===== src/rtl/uart_pkg.sv =====
// ----------------------------------------------------------------------------
// uart_pkg
// Shared types for the UART blocks (transmitter now, receiver later).
//   parity_t   : frame parity mode (none / odd / even)
//   tx_state_t : transmitter FSM states
//   parity_bit : maps the XOR of the payload to the bit put on the line
// ----------------------------------------------------------------------------
package uart_pkg;

    typedef enum logic [1:0] {
        PAR_NONE = 2'd0,
        PAR_ODD  = 2'd1,
        PAR_EVEN = 2'd2
    } parity_t;

    typedef enum logic [2:0] {
        ST_IDLE   = 3'd0,
        ST_START  = 3'd1,
        ST_DATA   = 3'd2,
        ST_PARITY = 3'd3,
        ST_STOP   = 3'd4
    } tx_state_t;

    // Even parity transmits the XOR of the data bits, odd parity its inverse.
    function automatic logic parity_bit(input parity_t mode, input logic data_xor);
        return (mode == PAR_ODD) ? ~data_xor : data_xor;
    endfunction

endpackage


===== src/rtl/uart_tx_fifo_if.sv =====
// ----------------------------------------------------------------------------
// uart_tx_fifo_if
// Producer-side handshake of the UART transmitter.
//   data  : word to send (DATA_BITS wide)
//   valid : producer has a word; taken on an edge where valid && ready
//   ready : transmitter FIFO not full
//   level : current FIFO occupancy
// master = producer, slave = uart_tx_fifo.
// ----------------------------------------------------------------------------
interface uart_tx_fifo_if #(
    parameter int DATA_BITS  = 8,
    parameter int FIFO_DEPTH = 4
);
    localparam int LVL_W = $clog2(FIFO_DEPTH) + 1;

    logic [DATA_BITS-1:0] data;
    logic                 valid;
    logic                 ready;
    logic [LVL_W-1:0]     level;

    modport master (output data, output valid, input ready, input level);
    modport slave  (input data, input valid, output ready, output level);
endinterface


===== src/rtl/sync_fifo.sv =====
// ----------------------------------------------------------------------------
// sync_fifo
// Single-clock FIFO with registered storage and a first-word-fall-through
// read port (rd_data_o always shows the head entry).
//   clk, rst_n : clock, asynchronous active-low reset (pointers/level only)
//   push_i     : write wr_data_i (ignored when full)
//   pop_i      : drop the head entry (ignored when empty)
//   rd_data_o  : head entry
//   full_o, empty_o, level_o : occupancy status
// DEPTH must be a power of two so the pointers wrap naturally.
// ----------------------------------------------------------------------------
module sync_fifo #(
    parameter int WIDTH = 8,
    parameter int DEPTH = 4
) (
    input  logic                       clk,
    input  logic                       rst_n,
    input  logic                       push_i,
    input  logic [WIDTH-1:0]           wr_data_i,
    input  logic                       pop_i,
    output logic [WIDTH-1:0]           rd_data_o,
    output logic                       full_o,
    output logic                       empty_o,
    output logic [$clog2(DEPTH):0]     level_o
);
    localparam int PTR_W = $clog2(DEPTH);
    localparam int LVL_W = PTR_W + 1;

    logic [WIDTH-1:0] mem_q [DEPTH];
    logic [PTR_W-1:0] wr_ptr_q, rd_ptr_q;
    logic [LVL_W-1:0] level_q;
    logic             push_ok, pop_ok;

    assign full_o    = (level_q == LVL_W'(DEPTH));
    assign empty_o   = (level_q == '0);
    assign level_o   = level_q;
    assign rd_data_o = mem_q[rd_ptr_q];

    assign push_ok = push_i && !full_o;
    assign pop_ok  = pop_i && !empty_o;

    // Storage carries no reset; only the pointers decide what is valid.
    always_ff @(posedge clk) begin
        if (push_ok) begin
            mem_q[wr_ptr_q] <= wr_data_i;
        end
    end

    always_ff @(posedge clk or negedge rst_n) begin
        if (!rst_n) begin
            wr_ptr_q <= '0;
            rd_ptr_q <= '0;
            level_q  <= '0;
        end else begin
            if (push_ok) begin
                wr_ptr_q <= wr_ptr_q + PTR_W'(1);
            end
            if (pop_ok) begin
                rd_ptr_q <= rd_ptr_q + PTR_W'(1);
            end
            // Simultaneous push and pop leave the occupancy unchanged.
            case ({push_ok, pop_ok})
                2'b10:   level_q <= level_q + LVL_W'(1);
                2'b01:   level_q <= level_q - LVL_W'(1);
                default: level_q <= level_q;
            endcase
        end
    end

endmodule


===== src/rtl/uart_tx_fifo.sv =====
// ----------------------------------------------------------------------------
// uart_tx_fifo
// UART transmitter with an integrated transmit FIFO. Frames are
// start / DATA_BITS LSB-first / optional parity / STOP_BITS stop, and
// queued words go out back-to-back with no idle gap.
//   clk   : system clock
//   rst_n : asynchronous active-low reset; abandons any frame, tx high at once
//   bus   : producer handshake (data / valid / ready / level)
//   tx    : serial line, registered, idle high
//   busy  : a frame is on the line or the FIFO holds words
// ----------------------------------------------------------------------------
module uart_tx_fifo
    import uart_pkg::*;
#(
    parameter int      CLK_FREQ   = 12_000_000,
    parameter int      BAUD_RATE  = 115200,
    parameter int      DATA_BITS  = 8,
    parameter parity_t PARITY     = PAR_NONE,
    parameter int      STOP_BITS  = 1,
    parameter int      FIFO_DEPTH = 4
) (
    input  logic           clk,
    input  logic           rst_n,
    uart_tx_fifo_if.slave  bus,
    output logic           tx,
    output logic           busy
);
    localparam int CPB   = CLK_FREQ / BAUD_RATE;
    localparam int CNT_W = $clog2(CPB);
    localparam int BIT_W = $clog2(DATA_BITS);
    localparam int LVL_W = $clog2(FIFO_DEPTH) + 1;

    tx_state_t            state_q;
    logic [CNT_W-1:0]     cyc_q;
    logic [BIT_W-1:0]     bit_q;
    logic                 stop_q;
    logic [DATA_BITS-1:0] shift_q;
    logic                 par_q;
    logic                 tx_q;
    logic                 busy_q;

    logic [DATA_BITS-1:0] fifo_rd;
    logic                 fifo_full, fifo_empty;
    logic [LVL_W-1:0]     fifo_level;
    logic                 push, pop;
    logic                 bit_end, last_stop;

    assign push      = bus.valid && bus.ready;
    assign bus.ready = !fifo_full;
    assign bus.level = fifo_level;

    assign bit_end   = (cyc_q == CNT_W'(CPB - 1));
    assign last_stop = (STOP_BITS == 1) ? 1'b1 : stop_q;

    // The head is taken either from IDLE or on the very last stop-bit cycle,
    // which is what makes consecutive frames abut with no idle cycle.
    assign pop = !fifo_empty &&
                 ((state_q == ST_IDLE) ||
                  (state_q == ST_STOP && bit_end && last_stop));

    sync_fifo #(
        .WIDTH (DATA_BITS),
        .DEPTH (FIFO_DEPTH)
    ) u_fifo (
        .clk       (clk),
        .rst_n     (rst_n),
        .push_i    (push),
        .wr_data_i (bus.data),
        .pop_i     (pop),
        .rd_data_o (fifo_rd),
        .full_o    (fifo_full),
        .empty_o   (fifo_empty),
        .level_o   (fifo_level)
    );

    // Payload shift register and precomputed parity, loaded on pop.
    always_ff @(posedge clk) begin
        if (pop) begin
            shift_q <= fifo_rd;
            par_q   <= parity_bit(PARITY, ^fifo_rd);
        end else if (state_q == ST_DATA && bit_end) begin
            shift_q <= shift_q >> 1;
        end
    end

    // FSM. tx and busy are registered from the current state, so the line
    // trails the state by one cycle uniformly and every bit keeps its length.
    always_ff @(posedge clk or negedge rst_n) begin
        if (!rst_n) begin
            state_q <= ST_IDLE;
            cyc_q   <= '0;
            bit_q   <= '0;
            stop_q  <= 1'b0;
            tx_q    <= 1'b1;
            busy_q  <= 1'b0;
        end else begin
            busy_q <= (state_q != ST_IDLE) || !fifo_empty;

            case (state_q)
                ST_START:  tx_q <= 1'b0;
                ST_DATA:   tx_q <= shift_q[0];
                ST_PARITY: tx_q <= par_q;
                default:   tx_q <= 1'b1;
            endcase

            case (state_q)
                ST_IDLE: begin
                    cyc_q <= '0;
                    if (!fifo_empty) begin
                        state_q <= ST_START;
                    end
                end

                ST_START: begin
                    if (bit_end) begin
                        cyc_q   <= '0;
                        bit_q   <= '0;
                        state_q <= ST_DATA;
                    end else begin
                        cyc_q <= cyc_q + CNT_W'(1);
                    end
                end

                ST_DATA: begin
                    if (bit_end) begin
                        cyc_q <= '0;
                        if (bit_q == BIT_W'(DATA_BITS - 1)) begin
                            bit_q   <= '0;
                            stop_q  <= 1'b0;
                            state_q <= (PARITY != PAR_NONE) ? ST_PARITY : ST_STOP;
                        end else begin
                            bit_q <= bit_q + BIT_W'(1);
                        end
                    end else begin
                        cyc_q <= cyc_q + CNT_W'(1);
                    end
                end

                ST_PARITY: begin
                    if (bit_end) begin
                        cyc_q   <= '0;
                        stop_q  <= 1'b0;
                        state_q <= ST_STOP;
                    end else begin
                        cyc_q <= cyc_q + CNT_W'(1);
                    end
                end

                ST_STOP: begin
                    if (bit_end) begin
                        cyc_q <= '0;
                        if (last_stop) begin
                            stop_q  <= 1'b0;
                            state_q <= fifo_empty ? ST_IDLE : ST_START;
                        end else begin
                            stop_q <= 1'b1;
                        end
                    end else begin
                        cyc_q <= cyc_q + CNT_W'(1);
                    end
                end

                default: begin
                    cyc_q   <= '0;
                    state_q <= ST_IDLE;
                end
            endcase
        end
    end

    assign tx   = tx_q;
    assign busy = busy_q;

endmodule

===== src/flat_wrapper.sv =====
// flat-port wrapper written by rule: the top's interface ports become plain ports
module uart_tx_fifo_flat import uart_pkg::*;
#(
    parameter int      CLK_FREQ   = 12_000_000,
    parameter int      BAUD_RATE  = 115200,
    parameter int      DATA_BITS  = 8,
    parameter parity_t PARITY     = PAR_NONE,
    parameter int      STOP_BITS  = 1,
    parameter int      FIFO_DEPTH = 4
)
  (clk, rst_n, tx, busy, bus_data, bus_valid, bus_ready, bus_level);
  uart_tx_fifo_if #(.DATA_BITS(DATA_BITS), .FIFO_DEPTH(FIFO_DEPTH)) bus_i ();
  input  logic clk;
  input  logic rst_n;
  output logic tx;
  output logic busy;
  input wire logic [$bits(bus_i.data)-1:0] bus_data;
  input wire logic [$bits(bus_i.valid)-1:0] bus_valid;
  output wire logic [$bits(bus_i.ready)-1:0] bus_ready;
  output wire logic [$bits(bus_i.level)-1:0] bus_level;
  assign bus_i.data = bus_data;
  assign bus_i.valid = bus_valid;
  assign bus_ready = bus_i.ready;
  assign bus_level = bus_i.level;
  uart_tx_fifo #(.CLK_FREQ(CLK_FREQ), .BAUD_RATE(BAUD_RATE), .DATA_BITS(DATA_BITS), .PARITY(PARITY), .STOP_BITS(STOP_BITS), .FIFO_DEPTH(FIFO_DEPTH)) u_core (.clk(clk), .rst_n(rst_n), .bus(bus_i), .tx(tx), .busy(busy));
endmodule

===== config.mk =====
export PLATFORM = asap7
export DESIGN_NAME = uart_tx_fifo_flat
export DESIGN_NICKNAME = d
export VERILOG_FILES = /design/src/rtl/uart_pkg.sv /design/src/rtl/uart_tx_fifo_if.sv /design/src/rtl/sync_fifo.sv /design/src/rtl/uart_tx_fifo.sv /design/src/flat_wrapper.sv
export SDC_FILE = /design/constraint.sdc
export NUM_CORES = 1
export LEC_CHECK = 0
export ABC_AREA = 1
export BUFFER_PORTS_ARGS = -buffer_cell BUFx3_ASAP7_75t_R
export CORE_MARGIN = 0.5
export CORE_UTILIZATION = 45
export CORNER = WC
export DETAILED_ROUTE_END_ITERATION = 6
export GPL_TIMING_DRIVEN = 0
export MAX_ROUTING_LAYER = M5
export PLACE_DENSITY = 0.74
export SLEW_MARGIN = 20
export SYNTH_ARGS = -nofsm -noshare
export SYNTH_HDL_FRONTEND = slang
export SYNTH_SLANG_ARGS = --single-unit

===== constraint.sdc =====
# times in ps, capacitances in fF
create_clock -name clk -period 410 [get_ports clk]
set_clock_uncertainty 20 [all_clocks]
set_input_delay 0 -clock clk [delete_from_list [all_inputs] [get_ports clk]]
set_output_delay 0 -clock clk [all_outputs]
set_load 5 [all_outputs]

==> After elaboration in Yosys (flattened, before gate mapping) <==
Memories as Yosys holds them, arrays and structs flattened.
Index checks and enable logic that the tools add are counted.
{ "op_classes": {"n_addsub": 6, "n_eq_ne": 15, "mux": 20, "reduce_logical": 20} }
{ "ops": {"columns": ["operator", "n"], "rows": [
  ["3-bit two-way mux", 9],
  ["8-bit two-way mux", 2],
  ["3-bit case mux with 5 select lines", 1],
  ["7-bit two-way mux", 2],
  ["3-bit case mux with 2 select lines", 2],
  ["3-bit == test, second input constant", 3],
  ["2-bit by 1-bit != test with 1-bit output, second input constant", 4],
  ["8-bit XOR reduction", 1],
  ["7-bit by 1-bit adder with 7-bit output, second input constant", 1],
  ["7-bit == test, second input constant", 1],
  ["3-bit by 1-bit adder with 3-bit output, second input constant", 2],
  ["3-bit by 2-bit == test with 1-bit output, second input constant", 2],
  ["1-bit logical AND", 6],
  ["3-bit zero test", 2],
  ["6-bit AND reduction", 1],
  ["2-bit nonzero test", 3],
  ["2-bit by 1-bit adder with 2-bit output, second input constant", 2],
  ["2-bit != test, second input constant", 2],
  ["4-bit OR reduction", 1],
  ["3-bit by 1-bit == test with 1-bit output, second input constant", 1],
  ["1-bit two-way mux", 3],
  ["1-bit case mux with 3 select lines", 1],
  ["3-bit AND reduction", 1],
  ["3-bit nonzero test", 1],
  ["other kinds (5)", 7]
]} }
{ "word_totals": {"regBits": 31, "ram_bits": 32, "input_bits": 11, "output_inout_bits": 6, "word_cells": 72, "n_memories": 1} }
{ "mem_list": {"columns": ["name", "words", "width", "rd", "rd_ports_with_merged_regs", "write_ports", "line", "source"], "rows": [
  ["u_core.u_fifo.mem_q", 4, 8, 1, 0, 1, "sync_fifo.sv:29", "logic [WIDTH-1:0] mem_q [DEPTH];"]
]} }

==> Logic depth before layout (Yosys ltp) <==
Gate-level depths: netlist (run 1).
{ "depth": {"ltp_word": 7, "mapped_depth": 10, "depth_no_buf": 9} }

==> Cells and area by module <==
A second synthesis (run 1) with hierarchy kept.
{ "unflattened": {"cells_unflattened": 361, "hier_area_um2": 49.878} }
{ "modules_own_cells": {"columns": ["module", "n_inst", "cells_each", "area_each_um2", "seq_area_each_um2"], "rows": [
  ["sync_fifo", 1, 199, 27.308, 11.985],
  ["uart_tx_fifo", 1, 162, 22.570, 8.311]
]} }

==> Worst setup path after synthesis (run 1) <==
No wires, ideal clock.
{ "synth_path": {"path_type": "reg2reg", "startpoint": "register u_core.u_fifo.level_q[2] (netlist: u_core.u_fifo.level_o[2])", "endpoint": "memory u_core.u_fifo.mem_q[1][6]", "setup_time_ps": 28.2, "t_arrival_ps": 404.8, "required_ps": 361.8, "slack_ps": -43.0, "stages_incl_launch_ff": 10, "n_path_buf": 2, "synth_period_minus_slack_ps": 453.0, "path_cell_list": "DFFASRHQNx1 -> INVx3 -> NAND2x2 -> AND2x4 -> INVx4 -> OR3x1 -> BUFx6f -> BUFx12f -> NAND2x1 -> OA21x2"} }
{ "synth_via": {"elab_chain_len": 6} }
{ "synth_lines": {"columns": ["element", "line", "source"], "rows": [
  ["start, declared", "sync_fifo.sv:31", "logic [LVL_W-1:0] level_q;"],
  ["start signal, assigned", "sync_fifo.sv:63", "2'b10: level_q <= level_q + LVL_W'(1);"],
  ["start signal, assigned", "sync_fifo.sv:64", "2'b01: level_q <= level_q - LVL_W'(1);"],
  ["start signal, assigned", "sync_fifo.sv:65", "default: level_q <= level_q;"],
  ["3-bit == test (*)", "sync_fifo.sv:34", "assign full_o = (level_q == LVL_W'(DEPTH));"],
  ["1-bit zero test (*)", "uart_tx_fifo.sv:49", "assign bus.ready = !fifo_full;"],
  ["net bus_ready", "flat_wrapper.sv:19", "output wire logic [$bits(bus_i.ready)-1:0] bus_ready;"],
  ["1-bit logical AND", "uart_tx_fifo.sv:48", "assign push = bus.valid && bus.ready;"],
  ["1-bit logical AND (*)", "sync_fifo.sv:39", "assign push_ok = push_i && !full_o;"],
  ["1-bit two-way mux (*)", "sync_fifo.sv:44", "if (push_ok) begin"],
  ["1-bit two-way mux (implied by the code) (*)", "sync_fifo.sv:45", "mem_q[wr_ptr_q] <= wr_data_i;"],
  ["end, declared", "sync_fifo.sv:29", null]
]} }
The timed path passes the listed nets; every way through them passes the cells marked *.

==> Worst setup path in the final report (run 1) <==
{ "layout_path": {"startpoint": "register u_core.u_fifo.rd_ptr_q[1]", "endpoint": "register u_core.par_q"} }
{ "layout_via": {"elab_chain_len": 2} }
{ "layout_lines": {"columns": ["element", "line", "source"], "rows": [
  ["start, declared", "sync_fifo.sv:30", "logic [PTR_W-1:0] wr_ptr_q, rd_ptr_q;"],
  ["start signal, assigned", "sync_fifo.sv:59", "rd_ptr_q <= rd_ptr_q + PTR_W'(1);"],
  ["memory read 4 x 8 bit", null, null],
  ["8-bit XOR reduction", "uart_tx_fifo.sv:80", "par_q <= parity_bit(PARITY, ^fifo_rd);"],
  ["end signal, assigned", "uart_tx_fifo.sv:80", null],
  ["end, declared", "uart_tx_fifo.sv:38", "logic par_q;"]
]} }
No other way between the ends.
A chain may end at the register's enable or synchronous reset.

==> results of run 1 <==
==> cell type report <==
type	count	area, um2
sequential	63	20.3
inverter	35	1.87
tie	22	0.962
clock buffer	13	1.85
buffer	11	2.10
timing repair buffer	121	10.8
fill	488	37.1
clock inverter	3	0.219
multi-input combinational	225	24.6
tap	74	2.16
==> routing by layer <==
layer / vias to the layer above / wire length (um)
M1: 1361 / -
M2: 1821 / 327
M3: 108 / 471
M4: 20 / 35
M5: 0 / 14
M6: 0 / 0
M7: - / 0
==> worst max-delay path, delay by kind of cell (launching register included) <==
family / cells / cell delay [ps]
buffers and inverters: 3 / 99
and+or+nand+nor: 3 / 56
DFF: 1 / 103
xor gates and xnor gates: 3 / 134
AOI/OAI and AO/OA: 1 / 18
==> power groups by stage <==
stage                     clock, mW  sequential [mW]  combinational (mW)
after floorplan                   0            0.244               0.207
after global placement            0            0.247               0.230
after detailed placement          0            0.247               0.232
after CTS                     0.124            0.241               0.256
after global routing          0.130            0.248               0.306
final                         0.124            0.245               0.292
==> metrics by stage <==
stage	setup WS [ps]	utilization [%]
floorplan	-41.0	-
global placement	-48.9	51.4
detailed placement	-50.5	51.4
CTS	-48.5	60.3
global route	-61.1	63.6
finish	-49.4	63.6
==> Yosys cell counts (2+ instances only) <==
cell         number
BUFx2             2
BUFx6f            4
INVx2             2
BUFx12f           4
NAND3x1           3
DFFHQNx1         41
DFFASRHQNx1      22
AND3x1            9
BUFx3             3
OAI21x1          24
AO21x1           27
INVx1            30
AOI21x1           2
OA21x2           21
NAND2x1          27
NOR2x1           66
NOR2x2            4
AND2x4            2
XOR2x1            2
AND2x2            5
NAND2x2           4
AND4x1            2
AOI22x1           2
OR3x1             3
OA22x2            5
XOR2x2           12
==> registers in the layout (all words and copies together) (netlist names) <==
signal and flops:
u_core.bit_q 3, u_core.busy 1, u_core.u_fifo.wr_ptr_q 2, u_core.state_q 3
u_core.cyc_q 7, u_core.tx 1, u_core.u_fifo.mem_q 32, u_core.u_fifo.rd_ptr_q 2
u_core.par_q 1, u_core.shift_q 8, u_core.u_fifo.level_o 3
==> what timing repair did <==
| item | 4_1_cts | 5_1_grt |
|---|---|---|
| endpoints found under the setup margin | 51 | 43 |
| endpoints found under the hold margin | 58 | 0 |
| setup buffers | 42 | 20 |
| pin swaps | 20 | 22 |
| gates cloned | 2 | 2 |
| hold buffers | 39 | 0 |
| gates resized for setup | 18 | 41 |
==> worst paths after layout <==
check,end,startpoint
worst min register to register,u_core.shift_q[0]$_DFFE_PP_,u_core.shift_q[0]$_DFFE_PP_
worst min-delay path,u_core.busy$_DFF_PN0_,rst_n
min in group clk,u_core.u_fifo.mem_q[2][6]$_DFFE_PP_,bus_data[6]
worst max-delay path,u_core.par_q$_DFFE_PP_,u_core.u_fifo.rd_ptr_q[1]$_DFFE_PN0P_
worst max register to register,u_core.par_q$_DFFE_PP_,u_core.u_fifo.rd_ptr_q[1]$_DFFE_PN0P_
max in group asynchronous,u_core.tx$_DFF_PN1_,rst_n
==> cell families (layout without fill, tap and decap cells) <==
group,Yosys count,in the layout
and+or+nand+nor,126,126
AOI/OAI and AO/OA,85,85
DFF,63,63
buffers and inverters,49,183
xor gates and xnor gates,14,14
other,1,22
==> reports/qor.csv, run 1 <==
stage,metric,value,unit
sta,f_max,2.18,GHz
placement,PortBufs,16,
setup_path,CP max FO,8,
run,# Max-Cap Violations,0,
final_layout,fin nets,499,
power,switching share of power,32.7,%
sta,min Tclk post-route,459,ps
grt,gr busiest metal,M3,
synth,XOR/XNOR share of the synthesized area,4.78,%
drt,via density per instance,5.84,
drt,Via Count,3310,
synth,post-synthesis adder-cell area fraction,0,%
floorplan,Site Rows,37,
setup_path,critical-path cell list,BUFx12 > INVx11 > BUFx12f > NOR2x2 > NOR2x1 > NOR2x1 > XOR2x2 > XOR2x2 > XOR2x1 > AOI21x1,
setup_path,CP Data Arrival Time,511,ps
setup_path,crit end category,flip-flop,
synth,Synth area leader,DFFHQNx1,
final_layout,Antenna diodes,0,
placement,Post-DP HPWL,531,um
synth,Synth Area per Inst,0.141,um2
floorplan,Ports,17,
placement,Final GP Congestion,0.547,
placement,Cells after DPL,449,
sta,final hold viol count,0,
sta,Max-slew headroom,51.9,%
drt,WL/cell,1.50,um
sta,max-slew violation count,0,
clock_tree,CTS buffer count,9,
clock_tree,clock-pin slew on the worst setup and hold paths,55,ps
synth,Yosys reg bits,63,
floorplan,Die Y,11.3,um
setup_path,slack of the worst reg-to-reg path,-49,ps
power,Int Power,444,uW
power,Tot Pwr,661,uW
clock_tree,clk buf depth,2,
clock_tree,H-tree level count,3,
final_layout,share of cells above drive strength 1,46.7,%
sta,slew of the pin with the lowest slew margin,154,ps
drt,drt first pass iters,3,
synth,Synth cell types,36,
grt,grt ovf,0,
synth,Synth area leaders,"DFFHQNx1 (25%), DFFASRHQNx1 (18%), NOR2x1 (12%)",
synth,Yosys warnings,1,
grt,vias in the first global route,3111,
final_layout,Final Instance Area,64.8,um2
final_layout,"commonest cells after routing, fill and taps aside","BUFx2 (89), NOR2x1 (62), DFFHQNx1 (41)",
clock_tree,Root Buffer,BUFx2,
grt,GRT Total Usage,11.2,%
drt,DRC Markers,0,
synth,cell count after synthesis,338,
drt,remaining antenna violation count,0,
setup_path,Setup crit start kind,flip-flop,
outcome,status,finished with violations,
placement,DP Area,52.4,um2
setup_path,Worst Path Required,462,ps
synth,part of the Yosys area used for sequential elements,42.7,%
grt,GRT M2 Usage,18.5,%
power,leak pwr,891,nW
hold_path,Tightest Hold Check Type,primary input to async pin,
power,Max VDD drop,0.00411,V
setup_path,Reg2Reg Depth,10,
sta,setup TNS,-416,ps
setup_path,Worst path slowest cell,DFFASRHQNx1,
synth,largest family of logic cells by synthesized area,simple AND/OR/NAND/NOR gates,
floorplan,Die Area,127,um2
outcome,failing checks,negative setup slack,
final_layout,Area Overhead vs Synth,36.3,%
drt,Iteration-0 DRC Markers,60,
final_layout,"commonest non-fill, non-tap cell in the layout",BUFx2,
setup_path,CP max stage delay,103,ps
synth,predominant post-synthesis flop cell,DFFHQNx1,
clock_tree,clk sinks,63,
power,register share of total power,37.1,%
drt,final wirelength,849,um
grt,first-pass GRT wire length,1.38,mm
sta,Hold WS,10.5,ps
synth,post-synth top area share,25.1,%
grt,GR Util M4,1.68,%
floorplan,CORE AREA,102,um2
clock_tree,CTS tree,built,
sta,PnR worst setup slack,-49.4,ps
grt,largest net degree at the start of global routing,23,
power,power per standard cell area,10200,mW/mm2
power,Clock power frac,18.7,%
synth,post-synthesis simple-gate area fraction,25.0,%
floorplan,Die W,11.3,um
floorplan,initial core utilization,46.7,%
setup_path,critical setup path kind,flip-flop to flip-flop,
sta,RSZ-0062 raised after global routing,yes,
synth,ys async rst share,34.9,%
clock_tree,worst skew pair latency,97,ps
synth,post-synthesis compound-gate area fraction,19.2,%
grt,M3 Use GR,18.9,%
power,Net Switching,216,uW
power,Combinational Power Share,44.2,%
sta,period utilization,112,%
synth,cell area after synthesis,47.6,um2
final_layout,"non-filler cells, final",567,
sta,setup violators final,31,
(Power assumes the default switching activity.)
==> inputs of run 2 (changes only) <==
--- a/config.mk
+++ b/config.mk
@@ -5,7 +5,6 @@
 export SDC_FILE = /design/constraint.sdc
 export NUM_CORES = 1
 export LEC_CHECK = 0
-export ABC_AREA = 1
 export BUFFER_PORTS_ARGS = -buffer_cell BUFx3_ASAP7_75t_R
 export CORE_MARGIN = 0.5
 export CORE_UTILIZATION = 45
==> run 2 against run 1 <==
Effect of this change:
- the run still ends with negative setup slack unresolved
- critical path depth down 2
- wire length is 3.5% higher
- utilization down 5.0 points
- setup slack worse by 18 ps
- design area grew 0.79%
- fmax fell by 3.7%
- count of clock-buffer cells in the layout rose by 2
- combinational power shrank 11%
- synthesized cell count rose by 0.30%
- die area increased by 6.7%
- largest cell class unchanged
- largest power group unchanged
- highest routed layer unchanged
==> reports/qor.csv, run 2 <==
stage,metric,value,unit
outcome,status,finished with violations,
outcome,failing checks,negative setup slack,
synth,largest family of logic cells by synthesized area,compound AO/OA/AOI/OAI gates,
drt,drt first pass iters,2,
clock_tree,H-tree level count,3,
sta,Max-slew headroom,52.9,%
drt,M3 WL,472,um
final_layout,FILL cells,525,
synth,Synth cell types,34,
synth,ys async rst share,34.9,%
synth,cell area after synthesis,51.1,um2
setup_path,Most common cell on crit path,AO211x2,
sta,PnR worst setup slack,-67.0,ps
setup_path,crit end category,flip-flop,
final_layout,most flop-heavy register,u_core.u_fifo.mem_q,
sta,period utilization,116,%
final_layout,fin nets,476,
final_layout,biggest regs,"u_core.u_fifo.mem_q (32), u_core.shift_q (8), u_core.cyc_q (7)",
sta,min Tclk post-route,477,ps
grt,first-pass GRT wire length,1.45,mm
drt,Iteration-0 DRC Markers,46,
drt,remaining antenna violation count,0,
grt,GRT Total Usage,10.7,%
synth,cell count after synthesis,339,
drt,Via Count,3443,
sta,RSZ-0062 raised after global routing,yes,
final_layout,"commonest cells after routing, fill and taps aside","BUFx2 (74), DFFHQNx1 (41), AO21x1 (36)",
floorplan,Ports,17,
floorplan,Site Rows,39,
setup_path,CP max FO,10,
synth,"count leader, synth",DFFHQNx1,
final_layout,"commonest non-fill, non-tap cell in the layout",BUFx2,
setup_path,Worst Path Required,465,ps
final_layout,share of cells above drive strength 1,47.7,%
power,power per standard cell area,9500,mW/mm2
final_layout,"non-filler cells, final",548,
setup_path,slack of the worst reg-to-reg path,-67,ps
synth,Synth Area per Inst,0.151,um2
clock_tree,Root Buffer,BUFx2,
setup_path,Setup crit start kind,flip-flop,
floorplan,Die W,11.7,um
drt,DRC Markers,0,
final_layout,Final Instance Area,65.3,um2
clock_tree,clk sinks,63,
synth,post-synthesis simple-gate area fraction,19.0,%
synth,Synth area leaders,"DFFHQNx1 (23%), DFFASRHQNx1 (16%), AO211x2 (10%)",
drt,final wirelength,879,um
setup_path,CP Data Arrival Time,532,ps
final_layout,Antenna diodes,0,
placement,Cells after DPL,454,
power,leak pwr,867,nW
floorplan,initial core utilization,45.8,%
sta,max-slew violation count,0,
placement,Final GP Congestion,0.555,
clock_tree,clk buf depth,2,
setup_path,Reg2Reg Depth,8,
floorplan,CORE AREA,111,um2
final_layout,Area Overhead vs Synth,27.9,%
synth,XOR/XNOR share of the synthesized area,3.77,%
final_layout,Largest register FFs,32,
placement,PortBufs,16,
synth,Synth area leader,DFFHQNx1,
setup_path,critical-path cell list,BUFx3 > BUFx4f > AND2x2 > AOI211x1 > AO211x2 > AO211x2 > OA211x2 > OA31x2,
clock_tree,worst skew pair latency,96,ps
setup_path,CP max stage delay,111,ps
drt,WL/cell,1.60,um
drt,M2 Wirelength,352,um
placement,Post-DP HPWL,613,um
clock_tree,clock-pin slew on the worst setup and hold paths,55,ps
setup_path,crit path to,u_core.par_q$_DFFE_PP_,
sta,setup violators final,18,
sta,setup TNS,-299,ps
floorplan,Die Area,136,um2
sta,f_max,2.10,GHz
setup_path,RR Startpoint,u_core.u_fifo.rd_ptr_q[1]$_DFFE_PN0P_,
synth,Yosys reg bits,63,
sta,slew of the pin with the lowest slew margin,151,ps
setup_path,Worst path slowest cell,DFFASRHQNx1,
power,Tot Pwr,620,uW
drt,via density per instance,6.28,
setup_path,RR Endpoint,u_core.par_q$_DFFE_PP_,
run,# Max-Cap Violations,0,
placement,Setup WS pre-CTS,-55.3,ps
floorplan,Die Y,11.7,um
synth,Post-synth top cells,"DFFHQNx1 (41), AO21x1 (36), NOR2x1 (33), AND2x2 (24)",
placement,DP Area,56.6,um2
synth,post-synthesis adder-cell area fraction,0,%
hold_path,Tightest Hold Check Type,primary input to async pin,
setup_path,Critical path origin,u_core.u_fifo.rd_ptr_q[1]$_DFFE_PN0P_,
synth,part of the Yosys area used for sequential elements,39.7,%
grt,vias in the first global route,3205,
power,Max VDD drop,0.00320,V
synth,predominant post-synthesis flop cell,DFFHQNx1,
sta,final hold viol count,0,
synth,post-synth top area share,23.4,%
drt,WL M4,39,um
grt,grt ovf,0,
clock_tree,CTS buffer count,9,
setup_path,critical setup path kind,flip-flop to flip-flop,
synth,Yosys warnings,1,
synth,post-synthesis compound-gate area fraction,30.7,%
clock_tree,CTS tree,built,
grt,largest net degree at the start of global routing,23,
==> run 2: layer usage <==
| metal | global-route usage [%] | vias to the layer above | part of all wire, % |
|---|---|---|---|
| M6 | - | 0 | 0 |
| M7 | - | - | 0 |
| M5 | 2.26 | 0 | 1.7 |
| M4 | 2.28 | 21 | 4.4 |
| M3 | 17.5 | 103 | 54 |
| M1 | - | 1420 | - |
| M2 | 17.9 | 1899 | 40 |
==> run 2: logic make-up after synthesis <==
| kind of cell | after synthesis |
|---|---|
| buf+inv | 41 |
| flops | 63 |
| xor+xnor | 12 |
| compound gates | 115 |
| simple gates | 107 |
| other cells | 1 |
==> run 2: final cells by class <==
cell class / instances / area, um2 / area share [%]
Sequential cell: 63 / 20.3 / 31.1
Clock inverter: 1 / 0.0729 / 0.112
Multi-Input combinational cell: 234 / 28.0 / 42.9
Tap cell: 78 / 2.27 / 3.48
Clock buffer: 15 / 1.76 / 2.70
Timing Repair Buffer: 95 / 7.93 / 12.1
Tie cell: 22 / 0.962 / 1.47
Buffer: 18 / 2.84 / 4.35
Inverter: 22 / 1.18 / 1.81
==> run 2: how the worst min path moves through the flow <==
stage | to | slack, ps | cells past startpoint
after floorplan | u_core.tx$_DFF_PN1_ | -63 | 0
after global placement | u_core.cyc_q[2]$_DFF_PN0_ | -2 | 1
after detailed placement | u_core.cyc_q[2]$_DFF_PN0_ | -2 | 1
after CTS | u_core.cyc_q[2]$_DFF_PN0_ | 7 | 6
after global routing | u_core.u_fifo.level_o[2]$_DFFE_PN0P_ | 7 | 6
final | u_core.cyc_q[4]$_DFF_PN0_ | 8 | 6
==> run 2: through the flow <==
step,hold WS [ps],util (%)
after global routing,6.73,58.6
after CTS,6.72,57.2
after detailed placement,-2.00,50.8
final,7.99,58.6
after floorplan,-62.8,-
after global placement,-2.40,50.8
==> run 2: repair_timing <==
action	4_1_cts	5_1_grt
hold buffers	40	0
gates resized for setup	15	11
endpoints found under the setup margin	50	46
cloned	2	1
setup buffers	23	13
pin swaps	13	17
endpoints found under the hold margin	58	0
==> run 2: where the power goes <==
part | internal, mW | leakage [nW] | total [mW] | switching [mW]
logic | 0.151 | 659 | 0.260 | 0.108
clock network | 0.0601 | 31.7 | 0.111 | 0.0509
registers | 0.208 | 176 | 0.250 | 0.0419
==> run 2: worst max-delay path: cells and delay by family, from the launching register on <==
family                 cells  cell delay (ps)
buffers and inverters      2               75
AND/OR/NAND/NOR            1               42
flip-flops                 1              111
AO/OA/AOI/OAI              5              208
==> inputs of run 3 (changes only) <==
--- a/config.mk
+++ b/config.mk
@@ -13,6 +13,7 @@
 export GPL_TIMING_DRIVEN = 0
 export MAX_ROUTING_LAYER = M5
 export PLACE_DENSITY = 0.74
+export SETUP_SLACK_MARGIN = 5.0
 export SLEW_MARGIN = 20
 export SYNTH_ARGS = -nofsm -noshare
 export SYNTH_HDL_FRONTEND = slang
==> run 3 against run 2 <==
Effect of this change:
- the flow still finishes with violations (negative setup slack)
- design area increased by 4.2%
- power increased by 3.3%
- wire length increased by 9.6%
- combinational power increased by 10%
- critical path type unchanged
- highest routed layer unchanged
==> reports/qor.csv, run 3 (synthesis gave the netlist of run 2 again) <==
stage,metric,value,unit
outcome,status,finished with violations,
outcome,failing checks,negative setup slack,
final_layout,most flop-heavy register,u_core.u_fifo.mem_q,
grt,largest net degree at the start of global routing,23,
setup_path,crit end category,flip-flop,
grt,GRT Total Usage,11.4,%
floorplan,Site Rows,39,
grt,first-pass GRT wire length,1.52,mm
floorplan,initial core utilization,45.8,%
final_layout,fin nets,491,
clock_tree,CTS buffer count,9,
sta,Max-slew headroom,52.1,%
drt,DRC Markers,0,
final_layout,"commonest non-fill, non-tap cell in the layout",BUFx2,
setup_path,critical setup path kind,flip-flop to flip-flop,
sta,final hold viol count,0,
clock_tree,Root Buffer,BUFx2,
sta,period utilization,117,%
setup_path,CP Data Arrival Time,537,ps
placement,Final GP Congestion,0.556,
drt,WL/cell,1.71,um
sta,PnR worst setup slack,-70.1,ps
sta,min Tclk post-route,480,ps
floorplan,Ports,17,
sta,slew of the pin with the lowest slew margin,153,ps
sta,setup violators final,31,
drt,Via Count,3555,
drt,drt first pass iters,3,
final_layout,final design utilization,61.1,%
setup_path,RR Endpoint,u_core.par_q$_DFFE_PP_,
setup_path,Setup crit start kind,flip-flop,
final_layout,"non-filler cells, final",563,
clock_tree,CTS tree,built,
final_layout,Area Overhead vs Synth,33.3,%
clock_tree,clk buf depth,2,
setup_path,slack of the worst reg-to-reg path,-70,ps
final_layout,"commonest cells after routing, fill and taps aside","BUFx2 (77), DFFHQNx1 (41), BUFx3 (36), AO21x1 (36), NOR2x1 (26)",
setup_path,CP max FO,6,
placement,PortBufs,16,
drt,Iteration-0 DRC Markers,61,
sta,f_max,2.08,GHz
placement,Cells after DPL,454,
sta,RSZ-0062 raised after global routing,yes,
drt,final wirelength,963,um
floorplan,Die Area,136,um2
clock_tree,clk sinks,63,
run,# Max-Cap Violations,0,
drt,via density per instance,6.31,
final_layout,Antenna diodes,0,
sta,max-slew violation count,0,
hold_path,Tightest Hold Check Type,primary input to async pin,
power,Tot Pwr,641,uW
grt,vias in the first global route,3316,
setup_path,Worst Path Required,467,ps
sta,Hold WS,6.93,ps
grt,grt ovf,0,
floorplan,Die W,11.7,um
clock_tree,H-tree level count,3,
final_layout,biggest regs,"u_core.u_fifo.mem_q (32), u_core.shift_q (8), u_core.cyc_q (7)",
clock_tree,worst skew pair latency,97,ps
power,power per standard cell area,9410,mW/mm2
setup_path,Critical path origin,u_core.u_fifo.rd_ptr_q[1]$_DFFE_PN0P_,
placement,Post-DP HPWL,621,um
final_layout,Largest register FFs,32,
final_layout,share of cells above drive strength 1,50.9,%
power,leak pwr,962,nW
power,Max VDD drop,0.00303,V
floorplan,CORE AREA,111,um2
clock_tree,clock-pin slew on the worst setup and hold paths,54,ps
drt,remaining antenna violation count,0,
floorplan,Die Y,11.7,um
setup_path,RR Startpoint,u_core.u_fifo.rd_ptr_q[1]$_DFFE_PN0P_,
setup_path,Reg2Reg Depth,9,
==> run 3: cell types whose count changed in the layout (fill, tap and decap cells not counted), sizes merged <==
| cell | change |
|---|---|
| BUF | +13 |
| INV | +2 |
==> run 3: how the worst max path moves through the flow <==
stage / to / slack (ps) / cells after the start
detailed placement: u_core.par_q$_DFFE_PP_ / -54 / 8
global route: u_core.par_q$_DFFE_PP_ / -80 / 9
CTS: u_core.par_q$_DFFE_PP_ / -65 / 8
finish: u_core.par_q$_DFFE_PP_ / -70 / 9
global placement: u_core.par_q$_DFFE_PP_ / -53 / 8
floorplan: u_core.par_q$_DFFE_PP_ / -37 / 7
==> run 3: critical path: stages, from the launching register on <==
cell	delay, ps
DFFASRHQNx1	118
BUFx12	57
INVx11	17
BUFx12f	26
BUFx6f	21
AO211x2	40
AO211x2	40
AO211x2	41
OA211x2	41
OA31x2	37
==> run 3: final cells by class <==
cell class	count	area [um2]
plain buffers	16	2.71
fillers	504	43.3
clock inverters	3	0.262
well taps	78	2.27
flip-flops and latches	63	20.3
multi-input cells	234	28.7
tie cells	22	0.962
clock buffers	13	1.41
inverters	22	1.21
repair buffers	112	10.3
==> run 3: report_power, final <==
group          internal [mW]  switching (mW)  leakage, nW  total, mW
Sequential             0.208          0.0445          176      0.252
Combinational          0.169           0.116          758      0.286
Clock                 0.0491          0.0537         27.8      0.103
Total                  0.426           0.214          962      0.641
==> run 3: routing by layer <==
layer,GRT usage [%],routed length [um],vias to the layer above
M2,19.2,370,1972
M4,1.98,37,23
M5,3.03,20,0
M6,-,0,0
M1,-,-,1450
M3,18.4,535,110
M7,-,0,-
==> run 3: through the flow <==
stage | instance area (um2) | setup slack (ps) | setup TNS (ps)
5_1_grt | 68.1 | -79.6 | -594
4_1_cts | 64.3 | -65.1 | -233
3_3_place_gp | 56.6 | -52.9 | -1146
3_5_place_dp | 56.6 | -54.1 | -1319
6_report | 68.1 | -70.1 | -300
2_1_floorplan | 52.9 | -37.2 | -264
==> run 3: repair_timing <==
action | 4_1_cts | 5_1_grt
setup buffers | 29 | 22
hold endpoints to repair | 58 | 0
gates cloned | 2 | 3
setup endpoints to repair | 51 | 53
resized for setup | 21 | 43
pin swaps | 23 | 30
hold buffers | 40 | 0
